==> config.mk <==
export PLATFORM = ihp-sg13g2
export DESIGN_NAME = addsub_operand_seq
export DESIGN_NICKNAME = d
export VERILOG_FILES = /design/src/rtl/addsub_operand_seq_pkg.sv /design/src/rtl/addsub_operand_seq_btn_pulse.sv /design/src/rtl/addsub_operand_seq.sv
export SDC_FILE = /design/constraint.sdc
export NUM_CORES = 1
export LEC_CHECK = 0
export BUFFER_PORTS_ARGS = -buffer_cell sg13g2_buf_1
export CAP_MARGIN = 20
export CORE_MARGIN = 18
export CORE_UTILIZATION = 52
export DETAILED_ROUTE_END_ITERATION = 16
export PLACE_DENSITY_LB_ADDON = 0.15
export SLEW_MARGIN = 5
export SYNTH_ARGS = -nofsm -noshare
export SYNTH_HDL_FRONTEND = slang
export SYNTH_HIERARCHICAL = 1
export SYNTH_SLANG_ARGS = --single-unit
export TNS_END_PERCENT = 5
==> constraint.sdc <==
create_clock -name clk -period 0.9 [get_ports clk]
set_input_delay 0.18 -clock clk [delete_from_list [all_inputs] [get_ports clk]]
set_output_delay 0.18 -clock clk [all_outputs]
set_load 0.05 [all_outputs]
==> src/rtl/addsub_operand_seq_pkg.sv <==
// Shared encodings and defaults for the addsub4b operand sequencer.
// Holds the FSM state encoding, the operation codes and the signed-overflow rule.
package addsub_operand_seq_pkg;

    typedef enum logic [1:0] {
        S_A    = 2'd0,
        S_B    = 2'd1,
        S_EXEC = 2'd2,
        S_SHOW = 2'd3
    } state_t;

    localparam logic OP_ADD = 1'b0;
    localparam logic OP_SUB = 1'b1;

    localparam int DEF_SYNC_STAGES = 2;
    localparam int DEF_DB_CYCLES   = 4;
    localparam int DEF_DB_W        = 16;

    // Subtraction adds ~B, so the effective B sign is inverted before comparing.
    function automatic logic signed_ovf(input logic a_msb, input logic b_msb,
                                        input logic op,    input logic r_msb);
        return (a_msb == (b_msb ^ (op == OP_SUB))) && (r_msb != a_msb);
    endfunction

endpackage

==> src/rtl/addsub_operand_seq_btn_pulse.sv <==
// Button conditioner: synchroniser, counting debouncer and rising-edge pulse.
// The pulse is registered and appears SYNC_STAGES + DB_CYCLES edges after raw rises.
module btn_pulse
    import addsub_operand_seq_pkg::*;
#(
    parameter int SYNC_STAGES = DEF_SYNC_STAGES,
    parameter int DB_CYCLES   = DEF_DB_CYCLES,
    parameter int DB_W        = DEF_DB_W
) (
    input  logic clk,
    input  logic reset_n,
    input  logic raw,
    output logic pulse
);

    localparam logic [DB_W-1:0] CNT_LAST = DB_W'(DB_CYCLES - 1);

    logic [SYNC_STAGES-1:0] sync_q, sync_d;
    logic [DB_W-1:0]        cnt_q, cnt_d;
    logic                   level_q, level_d;
    logic                   pulse_q, pulse_d;

    always_comb begin
        // NOTE: every signal gets a default first so no path leaves it unassigned (no latch).
        sync_d  = {sync_q[SYNC_STAGES-2:0], raw};
        level_d = level_q;
        cnt_d   = '0;
        if (sync_q[SYNC_STAGES-1] != level_q) begin
            if (cnt_q == CNT_LAST) begin
                level_d = ~level_q;
            end else begin
                cnt_d = cnt_q + DB_W'(1);
            end
        end
        pulse_d = level_d & ~level_q;
    end

    // NOTE: state is updated only with non-blocking assignments so all flops see pre-edge values.
    always_ff @(posedge clk or negedge reset_n) begin
        if (!reset_n) begin
            sync_q  <= '0;
            cnt_q   <= '0;
            level_q <= 1'b0;
            pulse_q <= 1'b0;
        end else begin
            sync_q  <= sync_d;
            cnt_q   <= cnt_d;
            level_q <= level_d;
            pulse_q <= pulse_d;
        end
    end

    assign pulse = pulse_q;

endmodule

==> src/rtl/addsub_operand_seq.sv <==
// Operand sequencer and result latch for the external combinational addsub4b.
// Loads A, then B and the operation, lets the adder settle one cycle, then shows the result.
module addsub_operand_seq
    import addsub_operand_seq_pkg::*;
#(
    parameter int SYNC_STAGES = DEF_SYNC_STAGES,
    parameter int DB_CYCLES   = DEF_DB_CYCLES,
    parameter int DB_W        = DEF_DB_W
) (
    input  logic       clk,
    input  logic       reset_n,
    input  logic [3:0] sw,
    input  logic       op_sw,
    input  logic       btn_enter,
    input  logic       btn_clear,
    output logic [3:0] A,
    output logic [3:0] B,
    output logic       add_sub,
    input  logic [3:0] R,
    input  logic       Co,
    output logic [3:0] result,
    output logic       carry,
    output logic       ovf,
    output logic       valid,
    output logic [1:0] state
);

    logic enter_pulse, clear_pulse;

    btn_pulse #(.SYNC_STAGES(SYNC_STAGES), .DB_CYCLES(DB_CYCLES), .DB_W(DB_W)) u_btn_enter (
        .clk     (clk),
        .reset_n (reset_n),
        .raw     (btn_enter),
        .pulse   (enter_pulse)
    );

    btn_pulse #(.SYNC_STAGES(SYNC_STAGES), .DB_CYCLES(DB_CYCLES), .DB_W(DB_W)) u_btn_clear (
        .clk     (clk),
        .reset_n (reset_n),
        .raw     (btn_clear),
        .pulse   (clear_pulse)
    );

    state_t     state_q, state_d;
    logic [3:0] a_q, a_d, b_q, b_d, result_q, result_d;
    logic       add_sub_q, add_sub_d, carry_q, carry_d;
    logic       ovf_q, ovf_d, valid_q, valid_d;

    always_comb begin
        state_d   = state_q;
        a_d       = a_q;
        b_d       = b_q;
        add_sub_d = add_sub_q;
        result_d  = result_q;
        carry_d   = carry_q;
        ovf_d     = ovf_q;
        valid_d   = valid_q;

        unique case (state_q)
            S_A: if (enter_pulse) begin
                a_d     = sw;
                state_d = S_B;
            end
            S_B: if (enter_pulse) begin
                b_d       = sw;
                add_sub_d = op_sw;
                state_d   = S_EXEC;
            end
            // A/B/add_sub have been stable since the previous edge, so R/Co are settled here.
            S_EXEC: begin
                result_d = R;
                carry_d  = Co;
                ovf_d    = signed_ovf(a_q[3], b_q[3], add_sub_q, R[3]);
                valid_d  = 1'b1;
                state_d  = S_SHOW;
            end
            S_SHOW: if (enter_pulse) begin
                valid_d = 1'b0;
                state_d = S_A;
            end
            default: state_d = S_A;
        endcase

        // Clear overrides everything, including a coincident enter.
        if (clear_pulse) begin
            state_d   = S_A;
            a_d       = '0;
            b_d       = '0;
            add_sub_d = 1'b0;
            result_d  = '0;
            carry_d   = 1'b0;
            ovf_d     = 1'b0;
            valid_d   = 1'b0;
        end
    end

    always_ff @(posedge clk or negedge reset_n) begin
        if (!reset_n) begin
            state_q   <= S_A;
            a_q       <= '0;
            b_q       <= '0;
            add_sub_q <= 1'b0;
            result_q  <= '0;
            carry_q   <= 1'b0;
            ovf_q     <= 1'b0;
            valid_q   <= 1'b0;
        end else begin
            state_q   <= state_d;
            a_q       <= a_d;
            b_q       <= b_d;
            add_sub_q <= add_sub_d;
            result_q  <= result_d;
            carry_q   <= carry_d;
            ovf_q     <= ovf_d;
            valid_q   <= valid_d;
        end
    end

    assign A       = a_q;
    assign B       = b_q;
    assign add_sub = add_sub_q;
    assign result  = result_q;
    assign carry   = carry_q;
    assign ovf     = ovf_q;
    assign valid   = valid_q;
    assign state   = state_q;

endmodule

# ---- Yosys cells after proc, flatten, opt, wreduce, memory -nomap -nowiden
# Cells that the tools add are included.
dict set report word_totals {
  ff_bits 58
  inputBits 14
  output_inout_bits 18
  word_cells 76
}
dict set report op_classes {
  add_sub_neg 2
  eq_ne 12
  n_mux 30
  bitwise 5
  n_reduce_logical 11
}
# operator n
set op_table {}
lappend op_table {{16-bit 2-to-1 mux} 4}
lappend op_table {{16-bit by 1-bit adder with 16-bit output (second input constant)} 2}
lappend op_table {{16-bit by 2-bit == test with 1-bit output (second input constant)} 2}
lappend op_table {{4-bit 2-to-1 mux} 7}
lappend op_table {{1-bit 2-to-1 mux} 13}
lappend op_table {{3-bit by 1-bit inequality test with 1-bit output (second input constant)} 3}
lappend op_table {{2-bit 2-to-1 mux} 4}
lappend op_table {{2-bit case mux with 4 select lines} 1}
lappend op_table {{2-bit nonzero test} 4}
lappend op_table {{2-bit AND reduction} 3}
lappend op_table {{2-bit == test (second input constant)} 2}
lappend op_table {{1-bit inequality test} 3}
lappend op_table {{3-bit AND reduction} 1}
lappend op_table {{3-bit nonzero test} 1}
lappend op_table {{1-bit bitwise AND} 2}
lappend op_table {{2-bit by 1-bit == test with 1-bit output (second input constant)} 1}
lappend op_table {{2-bit zero test} 1}
lappend op_table {{1-bit NOT} 2}
lappend op_table {{1-bit case mux with 2 select lines} 1}
lappend op_table {{1-bit == test} 1}
lappend op_table {{1-bit logical AND} 1}
lappend op_table {{1-bit XOR} 1}

# ---- Depth between registers and ports, before layout
# Gate-level depths: netlist of run 1.
dict set report depth {
  depth_word 5
  depth_mapped 5
  mapped_depth_nobuf 4
}

# ---- By module
# The synthesis of run 1 kept the hierarchy.
# mod n_inst cells_per_inst area_each_um2 seq_area_each_um2
set by_module_without_submodules {}
lappend by_module_without_submodules {btn_pulse 2 92 1720.1 979.8}
lappend by_module_without_submodules {addsub_operand_seq 1 79 1489.6 881.8}

# ---- Worst setup path before layout of run 1
# OpenSTA, ideal clock, no wires.
dict set report synth_timing {
  path_kind {reg-to-reg}
  start {register state_q[1] (netlist: state[1])}
  end {register b_q[3] (netlist: B[3])}
  setup_time_ns 0.117
  t_arrival_ns 0.821
  t_required_ns 0.783
  setup_slack_ns -0.038
  path_stages_with_launch 5
  path_buffers 1
  synth_period_minus_slack_ns 0.938
  path_cell_list {dfrbpq_1 > nand3b_1 > buf_4 > mux2_1 > and2_1}
}
dict set report synth_via {
  elab_chain_cells 3
}
# item line
set synth_lines {}
lappend synth_lines {{start, declared} addsub_operand_seq.sv:44} ;# state_t state_q, state_d;
lappend synth_lines {{start signal, assigned} addsub_operand_seq.sv:108} ;# state_q <= state_d;
lappend synth_lines {{2-bit by 1-bit == test with 1-bit output} addsub_operand_seq.sv:59} ;# unique case (state_q)
lappend synth_lines {{2-bit nonzero test (no source line)} --}
lappend synth_lines {{2-bit AND reduction (no source line)} --}
lappend synth_lines {{end signal, assigned} addsub_operand_seq.sv:101} ;# b_q <= '0;
lappend synth_lines {{end signal, assigned} addsub_operand_seq.sv:110} ;# b_q <= b_d;
lappend synth_lines {{end, declared} addsub_operand_seq.sv:45} ;# logic [3:0] a_q, a_d, b_q, b_d, result_q, result_d;
# No other way between the ends.
# A chain may end at the register's enable or synchronous reset.

# ---- Worst setup path after layout of run 1
dict set report layout_timing {
  start {register u_btn_clear.cnt_q[3]}
  end {register u_btn_clear.cnt_q[12]}
}
dict set report layout_via {
  elab_chain_cells 3
  word_cells_on_any_way 4
  cone_classes {add/sub (1); eq/ne (1); mux (2)}
}
# item line
set layout_lines {}
lappend layout_lines {{start, declared} addsub_operand_seq_btn_pulse.sv:19} ;# logic [DB_W-1:0] cnt_q, cnt_d;
lappend layout_lines {{start signal, assigned} addsub_operand_seq_btn_pulse.sv:47} ;# cnt_q <= cnt_d;
lappend layout_lines {{16-bit by 1-bit adder with 16-bit output or 16-bit by 2-bit == test with 1-bit output (tied branches)} {addsub_operand_seq_btn_pulse.sv:32, addsub_operand_seq_btn_pulse.sv:29}}
lappend layout_lines {{16-bit 2-to-1 mux *} addsub_operand_seq_btn_pulse.sv:29} ;# if (cnt_q == CNT_LAST) begin
lappend layout_lines {{16-bit 2-to-1 mux *} addsub_operand_seq_btn_pulse.sv:28} ;# if (sync_q[SYNC_STAGES-1] != level_q) begin
lappend layout_lines {{via u_btn_clear.cnt_d[12]} addsub_operand_seq_btn_pulse.sv:19}
# Mark *: on every way through the listed nets, which the timed path passes. The rest lies on a longest branch.

==> reports/qor.json, run 1 <==
{
  "placement": {
    "gp_routability_congestion": 0.4637,
    "detailed_place_hpwl_um": 5694,
    "placed_area_um2": 5639,
    "port_buffers": 31,
    "post-place-cells": 350
  },
  "floorplanning": {
    "die_area_um2": 17790,
    "die_h_um": 133.4,
    "floorplan.rows": 25,
    "ios": 32,
    "n_tap_cell": 0,
    "die_x_um": 133.4,
    "core-area_um2": 9163,
    "initial_utilization": 0.5380
  },
  "route": {
    "vias_per_cell": 5.546,
    "detail_route.iter0.violations": 172,
    "drtAntennaViolNets": 0,
    "routed_wire_length_per_instance_um": 20.68,
    "firstDrtPassIters": 4,
    "drt-total-wl_um": 8146,
    "num_vias": 2185,
    "drcViolationCount": 0
  },
  "worst_setup_path": {
    "critical_path_peak_fanout": 7,
    "worstSetupEndpointType": "register",
    "worst-setup-path-type": "reg2reg",
    "r2r-end": "u_btn_clear/cnt_q[12]$_DFF_PN0_",
    "required_time_of_the_worst_setup_path_ns": 1.12,
    "timing.critical_path.buf_inv": 2,
    "critical_path.cell_chain": "nand4_1 -> buf_4 -> buf_1 -> nor4_2 -> xnor2_1 -> nor2_1",
    "critPathTopFamily": "simple AND/OR/NAND/NOR gates",
    "reg2reg_slack_ns": -0.05,
    "critical_path.max_stage_delay_ns": 0.22,
    "critical-path-slowest-cell": "dfrbpq_1",
    "timing.critical_path.arrival_ns": 1.16,
    "worst_r2r_path_depth": 6,
    "worst_r2r_startpoint": "u_btn_clear/cnt_q[3]$_DFF_PN0_",
    "critical_path.startpoint_type": "register"
  },
  "timing": {
    "clock.fmax_mhz": 1058,
    "drv_fanout": 1,
    "grt_setup_unrepaired": "yes",
    "clock_tree_skew_after_final_layout_ns": 0.005962,
    "setup_viol": 10,
    "hold_violations": 0,
    "final.min_clock_period_ns": 0.9453,
    "measured_slew_at_the_worst_slew_check_pin_ns": 0.2337,
    "fin_tns_setup_ns": -0.2299,
    "timing.final.crit_share": 1.050,
    "timing.slew.headroom": 0.9068,
    "timing.final.max_slew_violations": 0,
    "worst_slack_ns": -0.04528
  },
  "clock_tree": {
    "clk_pin_slew_worst_paths_ns": 0.03,
    "clk_buf_depth": 2,
    "clock-root-buffer": "buf_4",
    "clock_tree_from_tritoncts": "done",
    "cts_buffers": 17,
    "clk_latency_ns": 0.33,
    "h-tree-depth": 4,
    "clock_sink_count": 58
  },
  "layout": {
    "post_route_cells_drive_above_1_share": 0.2538,
    "finalNonFillerCells": 394,
    "diodes": 0,
    "num-nets-final": 395,
    "finalInstanceArea_um2": 6545,
    "syn_to_final_growth_pct": 32.76
  },
  "logic_synthesis": {
    "synth_cell_type_count": 25,
    "netlist.area_leader.share": 0.5764,
    "synth.avg_cell_area_um2": 18.74,
    "synth_top_flop_cell": "dfrbpq_1",
    "synth_largest_area_cell": "dfrbpq_1",
    "synthesis.instances": 263,
    "synth_sequential_area_ratio": 0.5764,
    "synth_area_leaders": "dfrbpq_1 58%, xnor2_1 7.4%, nor2_1 5.2%, mux2_1 2.9%, nand2_1 2.9%",
    "netlist_area_um2": 4930,
    "yosysWarnings": 5,
    "ys_top_cells_by_count": "58 x dfrbpq_1, 35 x nor2_1, 25 x xnor2_1",
    "post-synth-top-count-cell": "dfrbpq_1",
    "ys_seq_elements": 58,
    "post_synthesis_net_count": 277
  },
  "power": {
    "power_density_nw_per_um2": 1331,
    "power_mw": 8.713,
    "ir_drop_v": 0.007736,
    "cellLeakagePower_nw": 206.2
  },
  "outcome": {
    "violated_checks": "fanout limit, setup timing",
    "run_status": "finished, violations left"
  },
  "global_routing": {
    "overflow_after_grt": 0,
    "grt_use_metal2": 0.1627,
    "grt.metal4_usage": 0,
    "grt_busiest_layer": "Metal2",
    "grt_first_pass_wirelength_um": 12880,
    "globalRoutemetal3Util": 0.1047,
    "gr-usage-all-layers": 0.06508,
    "grt_start_max_net_pins": 17,
    "antenna_found_initial": 0,
    "first_global_vias": 2247
  },
  "hold_path": {
    "hold_end": "result[2]$_DFFE_PN0P_",
    "timing.hold.worst_path_depth": 3,
    "hold_sp": "R[2]",
    "holdCritPathClass": "in2reg"
  },
  "flow_run": {
    "drv_cap": 0
  }
}
## cells in the final DEF, fill, tap and decap left out, drive strengths merged
cell type	count
xor2	4
nand4	6
nand2	20
nor2	35
xnor2	25
nand3b	1
and4	2
a21oi	13
nand3	10
inv	20
and2	7
dfrbpq	58
nor2b	3
or2	1
a21o	1
nor4	16
mux2	8
dlygate4sd3	2
nand2b	7
o21ai	11
nor3	12
buf	132
## cell families (layout without fill, tap and decap cells)
kind of cell,after synthesis,count (layout),synth area share
and+or+nand+nor,120,120,0.2256
DFF,58,58,0.5764
xor gates and xnor gates,29,29,0.08539
AOI/OAI and AO/OA,25,25,0.04674
buffers and inverters,23,154,0.03644
muxes,8,8,0.02944
## worst max-delay path by stage
stage / endpoint / slack, ns / startpoint / depth (start not counted)
detailed placement: u_btn_enter/cnt_q[15]$_DFF_PN0_ / -0.08 / u_btn_enter/cnt_q[0]$_DFF_PN0_ / 6
finish: u_btn_clear/cnt_q[12]$_DFF_PN0_ / -0.05 / u_btn_clear/cnt_q[3]$_DFF_PN0_ / 6
floorplan: u_btn_clear/cnt_q[13]$_DFF_PN0_ / -0.03 / u_btn_clear/cnt_q[9]$_DFF_PN0_ / 4
global placement: u_btn_enter/cnt_q[15]$_DFF_PN0_ / -0.03 / u_btn_enter/cnt_q[1]$_DFF_PN0_ / 6
global route: u_btn_enter/cnt_q[14]$_DFF_PN0_ / -0.1 / u_btn_enter/cnt_q[2]$_DFF_PN0_ / 6
CTS: u_btn_clear/cnt_q[14]$_DFF_PN0_ / -0.03 / u_btn_clear/cnt_q[10]$_DFF_PN0_ / 5
## worst min-delay path: stages
cell and delay [ns]:
buf_1 0.05, nand2_1 0.03, a21oi_1 0.05
## report_power, final
| part | internal [mW] | switching, mW |
|---|---|---|
| sequential | 4.19 | 0.234 |
| clock | 1.47 | 0.780 |
| combinational | 0.897 | 1.14 |
| total | 6.55 | 2.16 |
## sequential cells by signal, summed over array words and instances, names as in the netlist
name                 cells
u_btn_enter/cnt_q       16
u_btn_enter/pulse        1
u_btn_clear/level_q      1
valid                    1
result                   4
state                    2
B                        4
u_btn_clear/cnt_q       16
A                        4
u_btn_clear/sync_q       2
u_btn_clear/pulse        1
carry                    1
u_btn_enter/sync_q       2
add_sub                  1
ovf                      1
u_btn_enter/level_q      1
## per-layer routing
layer / vias to the layer above / wire length [um]
Metal5: - / 0
Metal4: 0 / 93
Metal3: 21 / 3621
Metal2: 973 / 4431
Metal1: 1191 / -
## area by class of cell
class / count / area [um^2]
Multi-Input combinational cell: 182 / 2016
Clock inverter: 6 / 32.66
Fill cell: 424 / 2618
Timing Repair Buffer: 108 / 1092
Clock buffer: 26 / 457.2
Sequential cell: 58 / 2870
Inverter: 14 / 76.20
## per-stage QoR
stage / util / worst slack [ns] / hold slack [ns]
floorplan: - / -0.03419 / 0.1836
global placement: 0.6154 / -0.02693 / 0.1845
detailed placement: 0.6154 / -0.07547 / 0.1842
CTS: 0.6869 / -0.03268 / 0.01164
global route: 0.7143 / -0.09896 / 0.0009816
finish: 0.7143 / -0.04528 / 0.02305
## what timing repair did
item | CTS | global route
setup endpoints to repair | 35 | 35
resized for setup | 33 | 35
pin swaps | 7 | 11
hold endpoints to repair | 2 | 0
hold buffers | 2 | 0
setup buffers | 1 | 9
No activity file was read; power rests on OpenSTA's default activity.
==> run 2: changes to the inputs <==
--- a/config.mk
+++ b/config.mk
@@ -11,6 +11,7 @@
 export CORE_UTILIZATION = 52
 export DETAILED_ROUTE_END_ITERATION = 16
 export PLACE_DENSITY_LB_ADDON = 0.15
+export SKIP_CTS_REPAIR_TIMING = 1
 export SLEW_MARGIN = 5
 export SYNTH_ARGS = -nofsm -noshare
 export SYNTH_HDL_FRONTEND = slang
==> reports/qor.json, run 2 (synthesized netlist as in run 1, its figures left out) <==
{
  "layout": {
    "mostFrequentLayoutCells": "67 x buf_1, 43 x dfrbpq_1, 32 x nor2_1, 25 x xnor2_1, 24 x buf_8",
    "syn_to_final_growth_pct": 31.62,
    "num-nets-final": {"value": 389, "change": "-1.5%"},
    "finalInstanceArea": {"value": 6488, "unit": "um^2", "change": "-0.86%"},
    "mostFrequentLayoutCell": "buf_1",
    "biggestRegsByFlops": "u_btn_clear/cnt_q x16, u_btn_enter/cnt_q x16",
    "diodes": {"value": 0, "change": "unchanged"},
    "final_core_utilization": {"value": 0.7081, "change": "-0.006138"},
    "post_route_cells_drive_above_1_share": {"value": 0.2448, "change": "-0.008962"}
  },
  "power": {
    "cellLeakagePower": {"value": 209.8, "unit": "nW", "change": "+1.8%"},
    "power_frac_comb": {"value": 0.234, "change": "about the same"},
    "ir_drop": {"value": 0.009375, "unit": "V", "change": "+21%"},
    "switching_share": {"value": 0.2468, "change": "-0.0008626"},
    "sequentialPowerShare": {"value": 0.508, "change": "about the same"},
    "clock_power_share": {"value": 0.257, "change": "about the same"},
    "power_switching": {"value": 2.150, "unit": "mW", "change": "-0.37%"},
    "power_density": {"value": 1343, "unit": "nW/um^2", "change": "+0.85%"},
    "cell_internal_pwr": {"value": 6.561, "unit": "mW", "change": "about the same"}
  },
  "timing": {
    "final.min_clock_period": {"value": 0.9492, "unit": "ns", "change": "+0.003969 ns"},
    "drv_fanout": {"value": 1, "change": "unchanged"},
    "clock_tree_skew_after_final_layout": {"value": 0.005477, "unit": "ns", "change": "-0.0004842 ns"},
    "hold_violations": {"value": 0, "change": "unchanged"},
    "clock.fmax": {"value": 1053, "unit": "MHz", "change": "-0.42%"},
    "grt_setup_unrepaired": "yes",
    "timing.final.max_slew_violations": {"value": 0, "change": "unchanged"},
    "setup_viol": {"value": 10, "change": "unchanged"},
    "timing.slew.headroom": {"value": 0.9067, "change": "about the same"},
    "measured_slew_at_the_worst_slew_check_pin": {"value": 0.2340, "unit": "ns", "change": "+0.0003204 ns"},
    "worst_slack": {"value": -0.04925, "unit": "ns", "change": "-0.003969 ns"},
    "timing.final.crit_share": {"value": 1.055, "change": "+0.004410"}
  },
  "global_routing": {
    "globalRoutemetal3Util": {"value": 0.1038, "change": "-0.0008019"},
    "grt_use_metal2": {"value": 0.1549, "change": "-0.007733"},
    "grt_first_pass_wirelength": {"value": 12500, "unit": "um", "change": "-3.0%"},
    "antenna_found_initial": {"value": 0, "change": "unchanged"},
    "first_global_vias": {"value": 2219, "change": "-1.2%"},
    "grt_busiest_layer": "Metal2",
    "grt.metal4_usage": {"value": 0, "change": "unchanged"},
    "overflow_after_grt": {"value": 0, "change": "unchanged"},
    "gr-usage-all-layers": {"value": 0.06318, "change": "-0.001897"},
    "grt_start_max_net_pins": {"value": 17, "change": "unchanged"}
  },
  "worst_setup_path": {
    "worst-setup-path-type": "reg2reg",
    "reg2reg_slack": {"value": -0.05, "unit": "ns", "change": "about the same"},
    "timing.critical_path.arrival": {"value": 1.14, "unit": "ns", "change": "-0.02 ns"},
    "critical-path-slowest-cell": "dfrbpq_1",
    "critical_path.cell_chain": "nand4_1 -> buf_2 -> nor4_2 -> nand2_1 -> o21ai_1",
    "levels_on_crit_path": {"value": 5, "change": "-1"},
    "critical_path_peak_fanout": {"value": 3, "change": "-4"},
    "worstSetupEndpointType": "register",
    "required_time_of_the_worst_setup_path": {"value": 1.09, "unit": "ns", "change": "-0.03 ns"},
    "critPathTopFamily": "simple AND/OR/NAND/NOR gates",
    "worst_r2r_path_depth": {"value": 5, "change": "-1"},
    "critical_path.max_stage_delay": {"value": 0.19, "unit": "ns", "change": "-0.03 ns"},
    "timing.critical_path.buf_inv": {"value": 1, "change": "-1"},
    "r2r-end": "u_btn_enter/cnt_q[15]$_DFF_PN0_",
    "critical_path.startpoint_type": "register",
    "worst_r2r_startpoint": "u_btn_enter/cnt_q[9]$_DFF_PN0_"
  },
  "clock_tree": {
    "cts_buffers": {"value": 17, "change": "unchanged"},
    "clk_pin_slew_worst_paths": {"value": 0.03, "unit": "ns", "change": "about the same"},
    "clock_sink_count": {"value": 58, "change": "unchanged"},
    "clock-root-buffer": "buf_4",
    "clock_tree_from_tritoncts": "done",
    "h-tree-depth": {"value": 4, "change": "unchanged"},
    "clk_buf_depth": {"value": 2, "change": "unchanged"},
    "clk_latency": {"value": 0.33, "unit": "ns", "change": "about the same"}
  },
  "floorplanning": {
    "die_x": {"value": 133.4, "unit": "um", "change": "unchanged"},
    "floorplan.rows": {"value": 25, "change": "unchanged"},
    "ios": {"value": 32, "change": "unchanged"},
    "core-area": {"value": 9163, "unit": "um^2", "change": "unchanged"},
    "die_h": {"value": 133.4, "unit": "um", "change": "unchanged"},
    "initial_utilization": {"value": 0.5380, "change": "unchanged"},
    "die_area": {"value": 17790, "unit": "um^2", "change": "unchanged"},
    "n_tap_cell": {"value": 0, "change": "unchanged"}
  },
  "hold_path": {
    "holdCritPathClass": "in2reg",
    "hold_end": "result[2]$_DFFE_PN0P_",
    "hold_sp": "R[2]",
    "timing.hold.worst_path_depth": {"value": 3, "change": "unchanged"}
  },
  "placement": {
    "detailed_place_hpwl": {"value": 5694, "unit": "um", "change": "unchanged"},
    "port_buffers": {"value": 31, "change": "unchanged"},
    "gp_routability_congestion": {"value": 0.4637, "change": "unchanged"},
    "dpl_worst_slack": {"value": -0.07547, "unit": "ns", "change": "unchanged"},
    "placed_area": {"value": 5639, "unit": "um^2", "change": "unchanged"}
  },
  "route": {
    "firstDrtPassIters": {"value": 4, "change": "unchanged"},
    "drtAntennaViolNets": {"value": 0, "change": "unchanged"},
    "drcViolationCount": {"value": 0, "change": "unchanged"},
    "detail_route.iter0.violations": {"value": 149, "change": "-13%"},
    "vias_per_cell": {"value": 5.523, "change": "-0.41%"},
    "drt-total-wl": {"value": 7978, "unit": "um", "change": "-2.1%"},
    "routed_wire_length_per_instance": {"value": 20.56, "unit": "um", "change": "-0.55%"},
    "num_vias": {"value": 2143, "change": "-1.9%"}
  },
  "outcome": {
    "run_status": "finished, violations left",
    "violated_checks": "fanout limit, setup timing"
  },
  "flow_run": {
    "drv_cap": {"value": 0, "change": "unchanged"}
  }
}
==> run 2: cell types whose count changed in the layout (fill, tap and decap cells not counted), sizes merged <==
cell and delta:
buf -6
==> run 2: cell type report <==
| class | instances | area [um^2] |
|---|---|---|
| Clock buffer | 26 | 457.2 |
| Clock inverter | 6 | 32.66 |
| Fill cell | 428 | 2674 |
| Inverter | 14 | 76.20 |
| Multi-Input combinational cell | 182 | 2012 |
| Sequential cell | 58 | 2869 |
| Timing Repair Buffer | 102 | 1041 |
==> run 2: routing by layer <==
| metal | vias up | wire [um] | part of all wire |
|---|---|---|---|
| Metal5 | - | 0 | 0 |
| Metal4 | 0 | 142 | 0.018 |
| Metal3 | 31 | 3570 | 0.45 |
| Metal2 | 932 | 4265 | 0.53 |
| Metal1 | 1180 | - | - |
==> run 2: worst max-delay path by stage <==
stage                                 endpoint                            from  slack (ns)
6_report       u_btn_enter/cnt_q[15]$_DFF_PN0_  u_btn_enter/cnt_q[9]$_DFF_PN0_       -0.05
5_1_grt        u_btn_clear/cnt_q[14]$_DFF_PN0_  u_btn_clear/cnt_q[7]$_DFF_PN0_       -0.11
4_1_cts                               state[0]            state[0]$_DFFE_PN0P_       -0.17
3_5_place_dp   u_btn_enter/cnt_q[15]$_DFF_PN0_  u_btn_enter/cnt_q[0]$_DFF_PN0_       -0.08
3_3_place_gp   u_btn_enter/cnt_q[15]$_DFF_PN0_  u_btn_enter/cnt_q[1]$_DFF_PN0_       -0.03
2_1_floorplan  u_btn_clear/cnt_q[13]$_DFF_PN0_  u_btn_clear/cnt_q[9]$_DFF_PN0_       -0.03
==> run 2: power by group through the flow <==
stage	combinational [mW]	sequential, mW	clock, mW
floorplan	0.680	4.94	0
global placement	1.75	4.40	0
detailed placement	1.77	4.41	0
CTS	1.77	4.38	2.28
global route	2.20	4.47	2.43
finish	2.04	4.43	2.24
==> run 2: worst min-delay path, delay by kind of cell <==
family	cells	cell delay, ns
buffers and inverters	1	0.05
AOI/OAI and AO/OA	1	0.05
and+or+nand+nor	1	0.03
==> run 2: stage by stage <==
step           power [mW]  hold slack [ns]  setup TNS [ns]  cells
2_1_floorplan       5.620           0.1836         -0.3148    263
3_3_place_gp        6.146           0.1845         -0.1502    350
3_5_place_dp        6.179           0.1842         -0.4045    350
4_1_cts             8.430         -0.07631          -1.017    382
5_1_grt             9.093         0.004536          -1.124    388
6_report            8.711          0.02629         -0.2050    388
